**src/rtl/turbosim_eq_pkg.sv**
```systemverilog
// rtl/turbosim_eq_pkg.sv - shared Event Queue opcodes, dispatcher states and TIME-field helper
// Contents:
//   EQ_OP_WR / EQ_OP_RD   values driven on the EQ op line
//   disp_state_e          dispatcher FSM states
//   ev_time_field()       extracts the TIME field [hi:lo] of an entry, zero-extended
package turbosim_eq_pkg;

  localparam logic EQ_OP_WR = 1'b1;
  localparam logic EQ_OP_RD = 1'b0;

  // Widest entry the helper handles; callers zero-extend into it and truncate the result.
  localparam int EQ_MAX_WD = 64;

  typedef enum logic [2:0] {
    IDLE    = 3'd0,
    WR      = 3'd1,
    RD      = 3'd2,
    WAIT_DV = 3'd3,
    HOLD    = 3'd4
  } disp_state_e;

  function automatic logic [EQ_MAX_WD-1:0] ev_time_field(input logic [EQ_MAX_WD-1:0] ev,
                                                         input int hi, input int lo);
    logic [EQ_MAX_WD-1:0] mask;
    if (hi - lo + 1 >= EQ_MAX_WD) mask = '1;
    else                          mask = (EQ_MAX_WD'(1) << (hi - lo + 1)) - EQ_MAX_WD'(1);
    return (ev >> lo) & mask;
  endfunction

endpackage

```
**src/rtl/eq_dv_watchdog.sv**
```systemverilog
// rtl/eq_dv_watchdog.sv - counts cycles spent waiting for EQ dv and flags a timeout
// Ports:
//   clk_i, rst_i   clock, asynchronous active-high reset
//   armed_i        high while the dispatcher waits for dv; low clears the count
//   dv_i           EQ data-valid
//   expired_o      combinational: last allowed wait cycle passed without dv
module eq_dv_watchdog #(
  parameter int TIMEOUT = 16
) (
  input  logic clk_i,
  input  logic rst_i,
  input  logic armed_i,
  input  logic dv_i,
  output logic expired_o
);
  localparam int CW = $clog2(TIMEOUT + 1);

  logic [CW-1:0] cnt_q, cnt_d;

  // cnt_q holds the index of the current wait cycle (0 on the first one), so
  // expiry fires on the TIMEOUT-th cycle without dv.
  always_comb begin
    cnt_d = '0;
    if (armed_i && cnt_q != CW'(TIMEOUT)) cnt_d = cnt_q + CW'(1);
  end

  assign expired_o = armed_i && !dv_i && (cnt_q == CW'(TIMEOUT - 1));

  always_ff @(posedge clk_i or posedge rst_i) begin
    if (rst_i) cnt_q <= '0;
    else       cnt_q <= cnt_d;
  end

endmodule

```
**src/rtl/event_dispatcher.sv**
```systemverilog
// rtl/event_dispatcher.sv - Event Queue initiator: inserts evaluator events, pops min-time events, tracks sim time
// Optional feature macro: EVDISP_DV_TIMEOUT_EN (abandon a read whose dv never arrives)
// Ports:
//   clk, rst                 clock, asynchronous active-high reset
//   run                      enables issuing new reads
//   ins_valid/ins_data/ins_ready     insert handshake from evaluators
//   disp_valid/disp_data/disp_ready  dispatch handshake to downstream
//   sim_time                 current simulation time (TIME field width)
//   done                     idle, queue empty, nothing pending or held
//   err                      sticky causality / timeout error
//   eq_cs/eq_op/eq_ev_in     command to the Event Queue
//   eq_ev_out/eq_dv          read data from the Event Queue
//   eq_full/eq_empty/eq_busy_rd/eq_busy_wr  Event Queue status
module event_dispatcher
  import turbosim_eq_pkg::*;
#(
  parameter int data_wd    = 32,
  parameter int hi         = 15,
  parameter int lo         = 0,
  parameter int DV_TIMEOUT = 16
) (
  input  logic               clk,
  input  logic               rst,
  input  logic               run,
  input  logic               ins_valid,
  input  logic [data_wd-1:0] ins_data,
  output logic               ins_ready,
  output logic               disp_valid,
  output logic [data_wd-1:0] disp_data,
  input  logic               disp_ready,
  output logic [hi-lo:0]     sim_time,
  output logic               done,
  output logic               err,
  output logic [data_wd-1:0] eq_ev_in,
  output logic               eq_op,
  output logic               eq_cs,
  input  logic [data_wd-1:0] eq_ev_out,
  input  logic               eq_dv,
  input  logic               eq_full,
  input  logic               eq_empty,
  input  logic               eq_busy_rd,
  input  logic               eq_busy_wr
);
  localparam int TW = hi - lo + 1;

  disp_state_e        state_q, state_d;
  logic               eq_cs_q, eq_cs_d;
  logic               eq_op_q, eq_op_d;
  logic [data_wd-1:0] eq_ev_in_q, eq_ev_in_d;
  logic               ins_ready_q, ins_ready_d;
  logic               disp_valid_q, disp_valid_d;
  logic [data_wd-1:0] disp_data_q, disp_data_d;
  logic [TW-1:0]      sim_time_q, sim_time_d;
  logic               err_q, err_d;
  logic               done_q, done_d;

  logic [TW-1:0]      ins_t, ev_t;
  logic               dv_timeout;

  assign ins_t = TW'(ev_time_field(EQ_MAX_WD'(ins_data), hi, lo));
  assign ev_t  = TW'(ev_time_field(EQ_MAX_WD'(eq_ev_out), hi, lo));

`ifdef EVDISP_DV_TIMEOUT_EN
  eq_dv_watchdog #(.TIMEOUT(DV_TIMEOUT)) u_dv_watchdog (
    .clk_i     (clk),
    .rst_i     (rst),
    .armed_i   (state_q == WAIT_DV),
    .dv_i      (eq_dv),
    .expired_o (dv_timeout)
  );
`else
  assign dv_timeout = 1'b0;
`endif

  always_comb begin
    state_d      = state_q;
    eq_cs_d      = 1'b0;
    eq_op_d      = eq_op_q;
    eq_ev_in_d   = eq_ev_in_q;
    ins_ready_d  = 1'b0;
    disp_valid_d = disp_valid_q;
    disp_data_d  = disp_data_q;
    sim_time_d   = sim_time_q;
    err_d        = err_q;
    done_d       = (state_q == IDLE) && eq_empty && !ins_valid && !disp_valid_q;

    // Outputs are registered, so the command for WR/RD is loaded on the
    // transition into that state and is visible for exactly its one cycle.
    case (state_q)
      IDLE: begin
        if (ins_valid && !eq_full && !eq_busy_wr) begin
          state_d     = WR;
          eq_cs_d     = 1'b1;
          eq_op_d     = EQ_OP_WR;
          eq_ev_in_d  = ins_data;
          ins_ready_d = 1'b1;
          // Scheduling into the past breaks causality; flag it but still insert.
          if (ins_t < sim_time_q) err_d = 1'b1;
        end else if (run && !eq_empty && !eq_busy_rd && !disp_valid_q) begin
          state_d = RD;
          eq_cs_d = 1'b1;
          eq_op_d = EQ_OP_RD;
        end
      end
      WR:      state_d = IDLE;
      RD:      state_d = WAIT_DV;
      WAIT_DV: begin
        if (eq_dv) begin
          disp_data_d  = eq_ev_out;
          disp_valid_d = 1'b1;
          if (ev_t > sim_time_q) sim_time_d = ev_t;
          if (ev_t < sim_time_q) err_d = 1'b1;
          state_d = HOLD;
        end else if (dv_timeout) begin
          err_d   = 1'b1;
          state_d = IDLE;
        end
      end
      HOLD: begin
        if (disp_ready) begin
          disp_valid_d = 1'b0;
          state_d      = IDLE;
        end
      end
      default: state_d = IDLE;
    endcase
  end

  always_ff @(posedge clk or posedge rst) begin
    if (rst) begin
      state_q      <= IDLE;
      eq_cs_q      <= 1'b0;
      eq_op_q      <= 1'b0;
      eq_ev_in_q   <= '0;
      ins_ready_q  <= 1'b0;
      disp_valid_q <= 1'b0;
      disp_data_q  <= '0;
      sim_time_q   <= '0;
      err_q        <= 1'b0;
      done_q       <= 1'b0;
    end else begin
      state_q      <= state_d;
      eq_cs_q      <= eq_cs_d;
      eq_op_q      <= eq_op_d;
      eq_ev_in_q   <= eq_ev_in_d;
      ins_ready_q  <= ins_ready_d;
      disp_valid_q <= disp_valid_d;
      disp_data_q  <= disp_data_d;
      sim_time_q   <= sim_time_d;
      err_q        <= err_d;
      done_q       <= done_d;
    end
  end

  assign eq_cs      = eq_cs_q;
  assign eq_op      = eq_op_q;
  assign eq_ev_in   = eq_ev_in_q;
  assign ins_ready  = ins_ready_q;
  assign disp_valid = disp_valid_q;
  assign disp_data  = disp_data_q;
  assign sim_time   = sim_time_q;
  assign err        = err_q;
  assign done       = done_q;

endmodule

```
**config.mk**
```make
export PLATFORM = ihp-sg13g2
export DESIGN_NAME = event_dispatcher
export DESIGN_NICKNAME = d
export VERILOG_FILES = /design/src/rtl/turbosim_eq_pkg.sv /design/src/rtl/eq_dv_watchdog.sv /design/src/rtl/event_dispatcher.sv
export SDC_FILE = /design/constraint.sdc
export NUM_CORES = 1
export LEC_CHECK = 0
export BUFFER_PORTS_ARGS = -buffer_cell sg13g2_buf_4
export CORE_ASPECT_RATIO = 1.4
export CORE_MARGIN = 25
export CORE_UTILIZATION = 51
export CTS_CLUSTER_DIAMETER = 80
export DETAILED_ROUTE_END_ITERATION = 16
export PLACE_DENSITY = 0.93
export SYNTH_ARGS = -nofsm -noshare
export SYNTH_HDL_FRONTEND = slang
export SYNTH_HIERARCHICAL = 1
export SYNTH_SLANG_ARGS = --single-unit
```
**constraint.sdc**
```tcl
create_clock -name clk -period 3 [get_ports clk]
set_input_delay 0.6 -clock clk [delete_from_list [all_inputs] [get_ports clk]]
set_output_delay 0.6 -clock clk [all_outputs]
set_load 0.02 [all_outputs]
```
==> metrics.sh, run 1 <==
FILLERS=553
CRIT_SHARE_POST_ROUTE_PCT=64.6
FINALWEIGHTEDCONGESTION=0.571
FIRST_PASS_ITERS=4
CRITICAL_HOLD_PATH_STARTPOINT='disp_valid'
R2R-END='sim_time[11]'
FINISH.NET_COUNT=593
OUTCOME='finished with violations'
SYNTHTOPCELLSBYAREA='sg13g2_dfrbpq_1, sg13g2_mux2_1, sg13g2_nand2b_1'
WORST_SLACK_AT_PLACEMENT_PS=798
SYNTH_FF_TYPE='sg13g2_dfrbpq_1'
GLOBAL_ROUTE_WIRE_LENGTH_BEFORE_REPAIR_MM=27.0
TIMING.CLOCK.SKEW_PS=9.92
NUMBER_OF_SETUP_VIOLATIONS_IN_THE_FINAL_REPORT=0
CLKPWRFRAC_PCT=36.0
GRT_PASS1_VIAS=3328
HALF_PERIMETER_WIRE_LENGTH_OF_THE_DETAILED_PLACEMENT_RESULT_MM=14.4
SYNTH.AVG_CELL_AREA_UM2=22.7
POSTCTSHOLDBUFS=0
DIE-WIDTH_UM=151
GRT_REMAINING_OVERFLOW=0
ENDPOINT_KIND='flip-flop'
FINAL.MIN_CLOCK_PERIOD_PS=1940
SYNTH.LARGEST_AREA_CELL='sg13g2_dfrbpq_1'
WORST-SETUP-PATH-TYPE='in2reg'
SWITCHING_PWR_W=0.000544
R2R.WORST_PATH.CELLS=8
CTS_POST_SETUP_BUFFERS_INSERTED=0
VIOLATIONS_IN_THE_FINAL_REPORTS='max-fanout violations'
FP-ROW-COUNT=37
SWITCHING_SHARE_PCT=16.8
SEQ_POWER_SHARE_PCT=53.7
POWER.DENSITY_CELL_AREA_nW_PER_UM2=309
WHS_ENDPOINT='done'
GROUTE.USAGE.OVERALL_PCT=8.72
FANOUT_VIOLATIONS=1
CTS_TREE='built'
SYNTHDISTINCTLIBCELLS=27
SETUP_TNS_PS=0
DRT_DRC_VIOLATIONS_LEFT=0
CLOCK_SINK_COUNT=89
FLOORPLAN.CORE_AREA_UM2=14100
HOLD_VIOL_FINAL=0
SLACK_OF_THE_WORST_REG_TO_REG_PATH_PS=1150
POST_CTS_RESIZED=0
SYNTH.FF_LATCH_COUNT=89
LAYOUT-AREA-OVERHEAD-VS-SYNTH_PCT=43.4
CTS.HTREE.LEVELS=4
CLK_TRANSITION_REPORTED_PATHS_PS=30
MIN_DELAY_PATH_DEPTH=1
DRT_FIRST_ITER_VIOLATIONS=198
CTS-ROOT-TO-SINK-BUFFERS=2
SYNTHMOSTINSTANTIATEDCELL='sg13g2_dfrbpq_1'
PLACE.PORT_BUFFERS=159
MAX_FREQ_GHz=0.516
WORST-SLEW-PIN-TRANSITION_PS=287
MAX-SLEW-MARGIN-REL_PCT=88.5
DR_VIAS=3141
HOLD-WORST-SLACK_PS=279
STARTPOINT_TYPE='primary input'
SYNTH_FP_NETS=397
PEAKVDDDROP_mV=5.20
CTS_MADE_BUFFERS=17
ANTENNA_FOUND_INITIAL=0
WELL_TAP_CELL_COUNT=0
DRIVE_GT1_SHARE_PCT=35.3
POSTROUTEANTENNANETS=0
DETAIL_ROUTE.VIAS_PER_CELL=5.99
WL_METAL3_MM=7.26
DETAILROUTE.WIRELENGTH.METAL4_UM=355
WORST_EP_REQUIRED_TIME_PS=3170
INSERTION_DELAY_TO_THE_LATER_SINK_OF_THE_WORST_SKEW_PAIR_PS=300
SYN_INST=323
WIRELENGTH_METAL2_MM=10.8
MAXIMUM_NUMBER_OF_PINS_ON_ONE_NET_BEFORE_GLOBAL_ROUTE_REPAIR=17
COMB_POWER_SHARE_PCT=10.3
GRT_SETUP_UNREPAIRED='false'
SYNTH.CELLS.MOST_FREQUENT='sg13g2_dfrbpq_1, sg13g2_mux2_1, sg13g2_nand2b_1, sg13g2_inv_1, sg13g2_nor2_1'
WL_MM=18.4
CLOCK-ROOT-BUFFER='sg13g2_buf_8'
TIMING.FINAL.MAX_SLEW_VIOLATIONS=0
FIN_WS_PS=1060
WORSTREG2REGSTART='sim_time[15]'
DIE_HEIGHT_UM=192
HOLD_CLASS='reg2reg'
SYN-CELL-AREA_UM2=7330
MAX_CAP_VIOLATIONS=0
DRT-WIRELENGTH-PER-CELL_UM=35.1
DIE-AREA_UM2=29000
SYNTH.YOSYS.SEQ_AREA_SHARE_PCT=59.5
YOSYSWARNINGCOUNT=3
P_LEAK_nW=330
ANTENNA_CELLS=0
PATH_MAX_FANOUT=8
WORST-ENDPOINT-ARRIVAL_PS=2110
INTERNAL_POWER_W=0.00270
YOSYS.AREA.TOP_TYPE_SHARE_PCT=59.5
IO-PIN-COUNT=160
INITIAL_CORE_UTILIZATION_PCT=52.0
==> through the flow <==
step | cells | util [%] | power (W) | area, µm²
floorplan | 323 | - | 0.00189 | 7330
global placement | 500 | 69.0 | 0.00208 | 9720
detailed placement | 500 | 69.0 | 0.00209 | 9720
CTS | 524 | 74.6 | 0.00327 | 10500
global route | 524 | 74.6 | 0.00333 | 10500
finish | 524 | 74.6 | 0.00325 | 10500
==> per-layer routing <==
layer	track usage [%]	part of all wire, %	vias to the layer above
Metal3	12.3	39	66
Metal5	0	0.022	-
Metal2	24.0	59	1463
Metal1	-	-	1610
Metal4	0.0946	1.9	2
==> registers in the layout (all words and copies together), names as in the netlist <==
signal and count:
sim_time 16, err 1, eq_cs 1, done 1, eq_op 1, state_q 3
disp_data 32, ins_ready 1, eq_ev_in 32, disp_valid 1
==> cells by family (layout without fill, tap and decap cells) <==
group	count (synthesis)	after routing	share of synthesized area [%]
simple gates	80	80	10.1
mux	80	80	20.0
buf+inv	25	226	2.70
compound gates	33	33	4.63
xor+xnor	16	16	3.17
flops	89	89	59.5
==> worst max-delay path by stage <==
stage,cells after the start,start,slack (ps),end
2_1_floorplan,1,rst,650,disp_data[0]
3_3_place_gp,9,eq_ev_out[15],850,sim_time[15]
3_5_place_dp,9,eq_ev_out[15],800,sim_time[11]
4_1_cts,9,eq_ev_out[15],1100,sim_time[11]
5_1_grt,9,eq_ev_out[15],940,sim_time[11]
6_report,9,eq_ev_out[15],1060,sim_time[11]
==> layout by cell type (no fill, tap or decap), drive strengths merged <==
cell type  synthesis  final
nor2b             13     13
nand2b            20     20
nand3b             2      2
dfrbpq            89     89
a21o               1      1
a22oi              2      2
nand2              9      9
nor2              16     16
or2                1      1
xor2               8      8
inv               16     23
mux2              80     80
a21oi             10     10
a221oi             6      6
nor4               5      5
buf                9    203
nor3               2      2
and4               1      1
nand4              5      5
xnor2              8      8
o21ai             14     14
and3               1      1
nand3              5      5
==> power groups by stage <==
stage	sequential, W	combinational, W	clock, W
global route	0.00175	0.000354	0.00123
finish	0.00174	0.000334	0.00117
floorplan	0.00180	0.0000850	0
detailed placement	0.00176	0.000335	0
CTS	0.00174	0.000338	0.00118
global placement	0.00175	0.000327	0
==> final cells by class <==
cell class | instances | area [µm²] | share of cell area [%]
Sequential cell | 89 | 4360 | 41.5
Multi-Input combinational cell | 209 | 2770 | 26.4
Timing Repair Buffer | 186 | 2510 | 23.8
Clock buffer | 17 | 749 | 7.13
Inverter | 16 | 87.1 | 0.829
Clock inverter | 7 | 38.1 | 0.363
==> worst max-delay path, cell delays in order <==
cell	delay, ps
sg13g2_buf_4	70
sg13g2_xor2_1	100
sg13g2_nor4_2	200
sg13g2_nand3_1	150
sg13g2_nor4_2	190
sg13g2_o21ai_1	90
sg13g2_a221oi_1	200
sg13g2_buf_1	260
sg13g2_mux2_2	230
Note: power is estimated with default switching activity, not from simulation.
==> run 2, diff against run 1 <==
ABC_AREA = 1   (was default)
clock period = 1.8 ns   (was 3 ns; I/O delays follow)
==> metrics.sh, run 2 <==
OUTCOME='finished with violations'
VIOLATIONS_IN_THE_FINAL_REPORTS='max-fanout violations'
IO-PIN-COUNT=160  # unchanged
TIMING.CLOCK.SKEW_PS=3.63  # -6.30 ps
PEAKVDDDROP_mV=10.2  # +96%
HOLD_VIOL_FINAL=0  # unchanged
FIN_AREA_UM2=10600  # +0.59%
SYNTHMOSTINSTANTIATEDCELL='sg13g2_dfrbpq_1'
WORST-ENDPOINT-ARRIVAL_PS=1680  # -430 ps
FIRST_PASS_ITERS=4  # unchanged
DIE-AREA_UM2=29000  # about the same
PLACE.PORT_BUFFERS=159  # unchanged
FINAL_CELL_MIX='sg13g2_buf_4, sg13g2_dfrbpq_1, sg13g2_nand2_1, sg13g2_inv_1, sg13g2_o21ai_1'
DRT-WIRELENGTH-PER-CELL_UM=31.1  # -11%
DIE-WIDTH_UM=151  # about the same
WORST-SLEW-PIN-TRANSITION_PS=241  # -46.3 ps
TIMING.FINAL.MAX_SLEW_VIOLATIONS=0  # unchanged
GRT_SETUP_UNREPAIRED='false'
MAX_CAP_VIOLATIONS=0  # unchanged
DRIVE_GT1_SHARE_PCT=30.6  # -4.7 points
ANTENNA_FOUND_INITIAL=0  # unchanged
SYNTH.AVG_CELL_AREA_UM2=17.8  # -22%
CTS_MADE_BUFFERS=17  # unchanged
SYNTHDISTINCTLIBCELLS=25  # -7.4%
YOSYSWARNINGCOUNT=3  # unchanged
GRT_REMAINING_OVERFLOW=0  # unchanged
MAX_FREQ_GHz=0.656
P_LEAK_nW=326  # -1.2%
HALF_PERIMETER_WIRE_LENGTH_OF_THE_DETAILED_PLACEMENT_RESULT_MM=15.7  # +9.0%
CTS-ROOT-TO-SINK-BUFFERS=2  # unchanged
POST_CTS_RESIZED=0  # unchanged
DIE_HEIGHT_UM=192  # about the same
PATH_MAX_FANOUT=7  # -1
INITIAL_CORE_UTILIZATION_PCT=52.0  # about the same
GLOBAL_ROUTE_WIRE_LENGTH_BEFORE_REPAIR_MM=28.6  # +5.7%
SYNTHTOPCELLSBYAREA='sg13g2_dfrbpq_1, sg13g2_mux2_1, sg13g2_nand2_1'
POWER.DENSITY_CELL_AREA_nW_PER_UM2=861  # +180%
WELL_TAP_CELL_COUNT=0  # unchanged
CTS_POST_SETUP_BUFFERS_INSERTED=0  # unchanged
MAXIMUM_NUMBER_OF_PINS_ON_ONE_NET_BEFORE_GLOBAL_ROUTE_REPAIR=17  # unchanged
DETAIL_ROUTE.VIAS_PER_CELL=5.88  # -1.8%
DPL-INSTANCE-AREA_UM2=9790  # +0.63%
POSTCTSHOLDBUFS=0  # unchanged
FP-ROW-COUNT=37  # unchanged
SYNTH.LARGEST_AREA_CELL='sg13g2_dfrbpq_1'
FLOORPLAN.CORE_AREA_UM2=14100  # unchanged
SYNTH.CELLS.MOST_FREQUENT='sg13g2_dfrbpq_1, sg13g2_nand2_1, sg13g2_inv_1, sg13g2_o21ai_1'
WORST_EP_REQUIRED_TIME_PS=1960  # -1210 ps
CRIT_SHARE_POST_ROUTE_PCT=84.7
NUMBER_OF_SETUP_VIOLATIONS_IN_THE_FINAL_REPORT=0  # unchanged
STARTPOINT_TYPE='flip-flop'
CLOCK-ROOT-BUFFER='sg13g2_buf_8'
ENDPOINT_KIND='flip-flop'
GRT_PASS1_VIAS=3690  # +11%
SYNTH.FF_LATCH_COUNT=89  # unchanged
INSTANCES_NO_FILL=618  # +18%
FINAL_COMMON_CELL='sg13g2_buf_4'
WL_MM=19.2  # +4.5%
LAYOUT-AREA-OVERHEAD-VS-SYNTH_PCT=44.2
DRT_DRC_VIOLATIONS_LEFT=0  # unchanged
DR_VIAS=3636  # +16%
SYNTH.YOSYS.SEQ_AREA_SHARE_PCT=59.5  # about the same
CTS_TREE='built'
FINAL.MIN_CLOCK_PERIOD_PS=1520
GROUTE.USAGE.OVERALL_PCT=9.07  # +0.35 points
SYN-CELL-AREA_UM2=7330  # about the same
SYN_INST=413  # +28%
SYNTH_FP_NETS=487  # +23%
POSTROUTEANTENNANETS=0  # unchanged
SETUP_TNS_PS=0  # unchanged
HOLD_CLASS='in2reg'
FINISH.NET_COUNT=687  # +16%
YOSYS.AREA.TOP_TYPE_SHARE_PCT=59.5  # about the same
ANTENNA_CELLS=0  # unchanged
CLOCK_SINK_COUNT=89  # unchanged
WORST-SETUP-PATH-TYPE='reg2reg'
CLK_TRANSITION_REPORTED_PATHS_PS=30  # about the same
SYNTH_FF_TYPE='sg13g2_dfrbpq_1'
CTS.HTREE.LEVELS=4  # unchanged
FANOUT_VIOLATIONS=1  # unchanged
INSERTION_DELAY_TO_THE_LATER_SINK_OF_THE_WORST_SKEW_PAIR_PS=290  # about the same
DRT_FIRST_ITER_VIOLATIONS=251  # +27%
MAX-SLEW-MARGIN-REL_PCT=90.4  # +1.8 points
PLACEDCELLCOUNT=594  # +19%
FINALWEIGHTEDCONGESTION=0.569  # -0.28%
run 2: changes by cell type after synthesis, moves of 6 or more:
cell / previous run / this run
sg13g2_nand2_1: 9 / 70
sg13g2_mux2_1: 74 / 34
sg13g2_a22oi_1: 2 / 14
sg13g2_xor2_1: 8 / 1
sg13g2_nand2b_1: 20 / 5
sg13g2_o21ai_1: 14 / 47
sg13g2_inv_1: 16 / 54
sg13g2_xnor2_1: 8 / 0
sg13g2_nor2_1: 16 / 34
sg13g2_a21oi_1: 10 / 20
sg13g2_mux2_2: 6 / 0
sg13g2_nor2b_1: 13 / 4
run 2: kinds of logic (layout without fill, tap and decap cells):
logic type	Yosys count	after routing	synth area share, %
AOI/OAI and AO/OA	84	84	11.0
buffers and inverters	72	277	6.61
muxes	34	34	8.41
and+or+nand+nor	133	133	14.4
xor gates and xnor gates	1	1	0.198
DFF	89	89	59.5
run 2: final timing paths:
path / from / to / slack (ps) / cells past startpoint
worst max-delay path: sim_time[15] / sim_time[2] / 280 / 11
worst min-delay path: disp_ready / disp_valid / 230 / 2
worst max register to register: sim_time[15] / sim_time[2] / 280 / 11
worst min register to register: err / err / 280 / 2
max in group asynchronous: rst / disp_data[21] / 980 / 5
min in group asynchronous: rst / disp_data[31] / 340 / 2
run 2: critical path: stages, from the launching register on:
cell	delay, ps
sg13g2_dfrbpq_1	280
sg13g2_inv_4	60
sg13g2_a221oi_1	150
sg13g2_nand2_1	110
sg13g2_nor3_2	110
sg13g2_and2_1	150
sg13g2_nor2b_1	110
sg13g2_nor2_1	50
sg13g2_nand2_2	70
sg13g2_buf_1	150
sg13g2_nand2_1	90
sg13g2_o21ai_1	50
run 2: layer usage:
layer	GRT usage, %	up-vias	routed length, µm
Metal5	0	-	0
Metal4	0.0315	0	519
Metal3	12.9	88	7850
Metal2	24.9	1710	10800
Metal1	-	1838	-
run 2: power by group:
group	switching, W	internal, W	total [W]
combinational	0.00144	0.00139	0.00283
clock	0.000600	0.00134	0.00194
sequential	0.000436	0.00390	0.00433
run 2: final cells by class:
type | instances | area [µm²]
Sequential cell | 89 | 4360
Timing Repair Buffer | 195 | 2600
Multi-Input combinational cell | 252 | 2490
Inverter | 58 | 332
Clock inverter | 7 | 38.1
Fill cell | 571 | 3530
Clock buffer | 17 | 749
run 2: metrics by stage:
step / total power (W) / utilization, % / hold slack [ps] / setup WS, ps
floorplan: 0.00561 / - / 322 / 456
global placement: 0.00706 / 69.4 / 276 / 205
detailed placement: 0.00718 / 69.4 / 277 / 118
CTS: 0.00918 / 75.0 / 211 / 259
global route: 0.00951 / 75.0 / 207 / 160
finish: 0.00910 / 75.0 / 229 / 276
==> run 3, diff against run 2 <==
CORE_UTILIZATION = 46   (was 51)
PLACE_DENSITY = 0.88   (was 0.93)
clock period = 1.3 ns   (was 1.8 ns; I/O delays follow)
==> metrics.sh, run 3 (synthesis gave the netlist of run 2 again) <==
OUTCOME='finished with violations'
VIOLATIONS_IN_THE_FINAL_REPORTS='max-fanout violations, negative setup slack'
DIE-AREA_UM2=31200  # +7.6%
DPL-INSTANCE-AREA_UM2=10100  # +3.1%
MAXIMUM_NUMBER_OF_PINS_ON_ONE_NET_BEFORE_GLOBAL_ROUTE_REPAIR=17  # unchanged
SWITCHING_PWR_W=0.00350  # +42%
DRT_DRC_VIOLATIONS_LEFT=0  # unchanged
GLOBAL_ROUTE_WIRE_LENGTH_BEFORE_REPAIR_MM=28.4  # -0.73%
CTS.HTREE.LEVELS=4  # unchanged
CLOCK_SINK_COUNT=89  # unchanged
FINAL_COMMON_CELL='sg13g2_buf_4'
FINAL.MIN_CLOCK_PERIOD_PS=1650  # +128 ps
SEQ_POWER_SHARE_PCT=46.2  # -1.4 points
SWITCHING_SHARE_PCT=27.2  # +0.053 points
FINALCOREUTILIZATION_PCT=70.6  # -4.4 points
TIMING.CRITICAL_PATH.SLOWEST_CELL_DELAY_PS=240  # -40 ps
INSERTION_DELAY_TO_THE_LATER_SINK_OF_THE_WORST_SKEW_PAIR_PS=300  # about the same
CLOCK-ROOT-BUFFER='sg13g2_buf_8'
TIMING.CLOCK.SKEW_PS=19.4  # +15.8 ps
MAX-SLEW-MARGIN-REL_PCT=90.4  # about the same
ANTENNA_CELLS=0  # unchanged
POWER.DENSITY_CELL_AREA_nW_PER_UM2=1160  # +35%
MIN_DELAY_PATH_DEPTH=2  # unchanged
DIE_HEIGHT_UM=199  # +3.9%
PEAKVDDDROP_mV=37.3  # +270%
TIMING.FINAL.MAX_SLEW_VIOLATIONS=0  # unchanged
LAYOUT-AREA-OVERHEAD-VS-SYNTH_PCT=50.6
POSTROUTEANTENNANETS=0  # unchanged
WL_MM=19.8  # +3.3%
WORST-SETUP-PATH-TYPE='reg2reg'
CTS-ROOT-TO-SINK-BUFFERS=2  # unchanged
NUMBER_OF_SETUP_VIOLATIONS_IN_THE_FINAL_REPORT=17  # +17
DRT-WIRELENGTH-PER-CELL_UM=30.0  # -3.3%
COMB_POWER_SHARE_PCT=32.9  # +1.8 points
PLACE.PORT_BUFFERS=159  # unchanged
FINISH.NET_COUNT=729  # +6.1%
SLACK_OF_THE_WORST_REG_TO_REG_PATH_PS=-350  # -630 ps
DRT_FIRST_ITER_VIOLATIONS=196  # -22%
FINALPOWER_W=0.0129  # +41%
HOLD_CLASS='in2reg'
HOLD_VIOL_FINAL=0  # unchanged
FIN_AREA_UM2=11000  # +4.4%
WHS_ENDPOINT='disp_valid'
ENDPOINT_KIND='flip-flop'
WORST_SLACK_AT_PLACEMENT_PS=-214  # -332 ps
FLOORPLAN.CORE_AREA_UM2=15600  # +11%
FINAL_CELL_MIX='sg13g2_buf_4, sg13g2_dfrbpq_1, sg13g2_inv_1, sg13g2_nand2_1, sg13g2_buf_1'
WORST_EP_REQUIRED_TIME_PS=1470  # -490 ps
ANTENNA_FOUND_INITIAL=0  # unchanged
CRITICAL_HOLD_PATH_STARTPOINT='disp_ready'
INITIAL_CORE_UTILIZATION_PCT=46.9  # -5.1 points
FINALWEIGHTEDCONGESTION=0.579  # +1.7%
PATH_MAX_FANOUT=8  # +1
CTS_MADE_BUFFERS=17  # unchanged
PLACEDCELLCOUNT=628  # +5.7%
FIN_WS_PS=-353  # -628 ps
WORST-SLEW-PIN-TRANSITION_PS=242  # +0.720 ps
FANOUT_VIOLATIONS=1  # unchanged
WORST-ENDPOINT-ARRIVAL_PS=1820  # +140 ps
DRIVE_GT1_SHARE_PCT=33.2  # +2.6 points
P_LEAK_nW=395  # +21%
WORST_PATH_CELL_CHAIN='inv_2 -> a22oi_1 -> nand4_1 -> nor3_2 -> nand4_1 -> nor2b_1 -> nor2_2 -> nand2_2 -> buf_1 -> buf_8 -> nand2_2 -> o21ai_1'
FIRST_PASS_ITERS=5  # +1
POSTCTSHOLDBUFS=0  # unchanged
GRT_PASS1_VIAS=3828  # +3.7%
MAX_FREQ_GHz=0.605  # -7.8%
IO-PIN-COUNT=160  # unchanged
R2R-END='sim_time[2]'
CLKPWRFRAC_PCT=20.8  # -0.5 points
STARTPOINT_TYPE='flip-flop'
CP_SLOWEST_CELL='sg13g2_nand4_1'
INTERNAL_POWER_W=0.00936  # +41%
WELL_TAP_CELL_COUNT=0  # unchanged
DR_VIAS=3828  # +5.3%
CTS_TREE='built'
HALF_PERIMETER_WIRE_LENGTH_OF_THE_DETAILED_PLACEMENT_RESULT_MM=15.8  # +0.69%
GRT_SETUP_UNREPAIRED='true'
WORSTREG2REGSTART='sim_time[6]'
CRIT_SHARE_POST_ROUTE_PCT=127  # +42 points
GRT_REMAINING_OVERFLOW=0  # unchanged
DIE-WIDTH_UM=157  # +3.5%
INSTANCES_NO_FILL=660  # +6.8%
FP-ROW-COUNT=39  # +5.4%
R2R.WORST_PATH.CELLS=12  # +1
CLK_TRANSITION_REPORTED_PATHS_PS=30  # about the same
GROUTE.USAGE.OVERALL_PCT=8.46  # -0.61 points
MAX_CAP_VIOLATIONS=0  # unchanged
DETAIL_ROUTE.VIAS_PER_CELL=5.80  # -1.4%
-- run 3: layout make-up --
class	count	area, µm²
Fill cell	687	4600
Sequential cell	89	4370
Timing Repair Buffer	237	3030
Multi-Input combinational cell	252	2530
Clock buffer	17	749
Inverter	58	332
Clock inverter	7	38.1
-- run 3: critical path, delay by kind of cell (launching register included) --
family	cells	cell delay [ps]
simple gates	7	890
flops	1	200
buf+inv	3	230
compound gates	2	190
-- run 3: how the worst max path moves through the flow --
stage	startpoint	end	slack, ps	depth (start not counted)
2_1_floorplan	sim_time[15]	sim_time[2]	30	11
3_3_place_gp	eq_ev_out[6]	sim_time[8]	-130	11
3_5_place_dp	eq_ev_out[6]	sim_time[2]	-210	11
4_1_cts	sim_time[6]	sim_time[11]	-180	11
5_1_grt	sim_time[6]	sim_time[8]	-440	12
6_report	sim_time[6]	sim_time[2]	-350	12
-- run 3: power by group through the flow --
stage / Clock, W / Combinational, W / Sequential (W)
4_1_cts: 0.00271 / 0.00421 / 0.00595
5_1_grt: 0.00282 / 0.00456 / 0.00605
3_3_place_gp: 0 / 0.00398 / 0.00590
2_1_floorplan: 0 / 0.00126 / 0.00651
6_report: 0.00268 / 0.00423 / 0.00595
3_5_place_dp: 0 / 0.00411 / 0.00595
-- run 3: per-stage QoR --
step | setup TNS (ps) | hold WS [ps]
5_1_grt | -6680 | 76.2
6_report | -4830 | 115
4_1_cts | -2320 | 102
3_3_place_gp | -1840 | 277
3_5_place_dp | -2910 | 280
2_1_floorplan | 0 | 322
-- run 3: layer usage --
| layer | vias up | global-route usage (%) | routed length (µm) |
|---|---|---|---|
| Metal1 | 1924 | - | - |
| Metal2 | 1777 | 23.4 | 11500 |
| Metal3 | 127 | 11.5 | 7540 |
| Metal4 | 0 | 0.381 | 818 |
| Metal5 | - | 0 | 0 |
-- run 3: what timing repair did --
item,CTS,global route
endpoints found under the setup margin,16,21
setup buffers,5,5
gates cloned,0,0
gates resized for setup,12,15
pin swaps,2,1
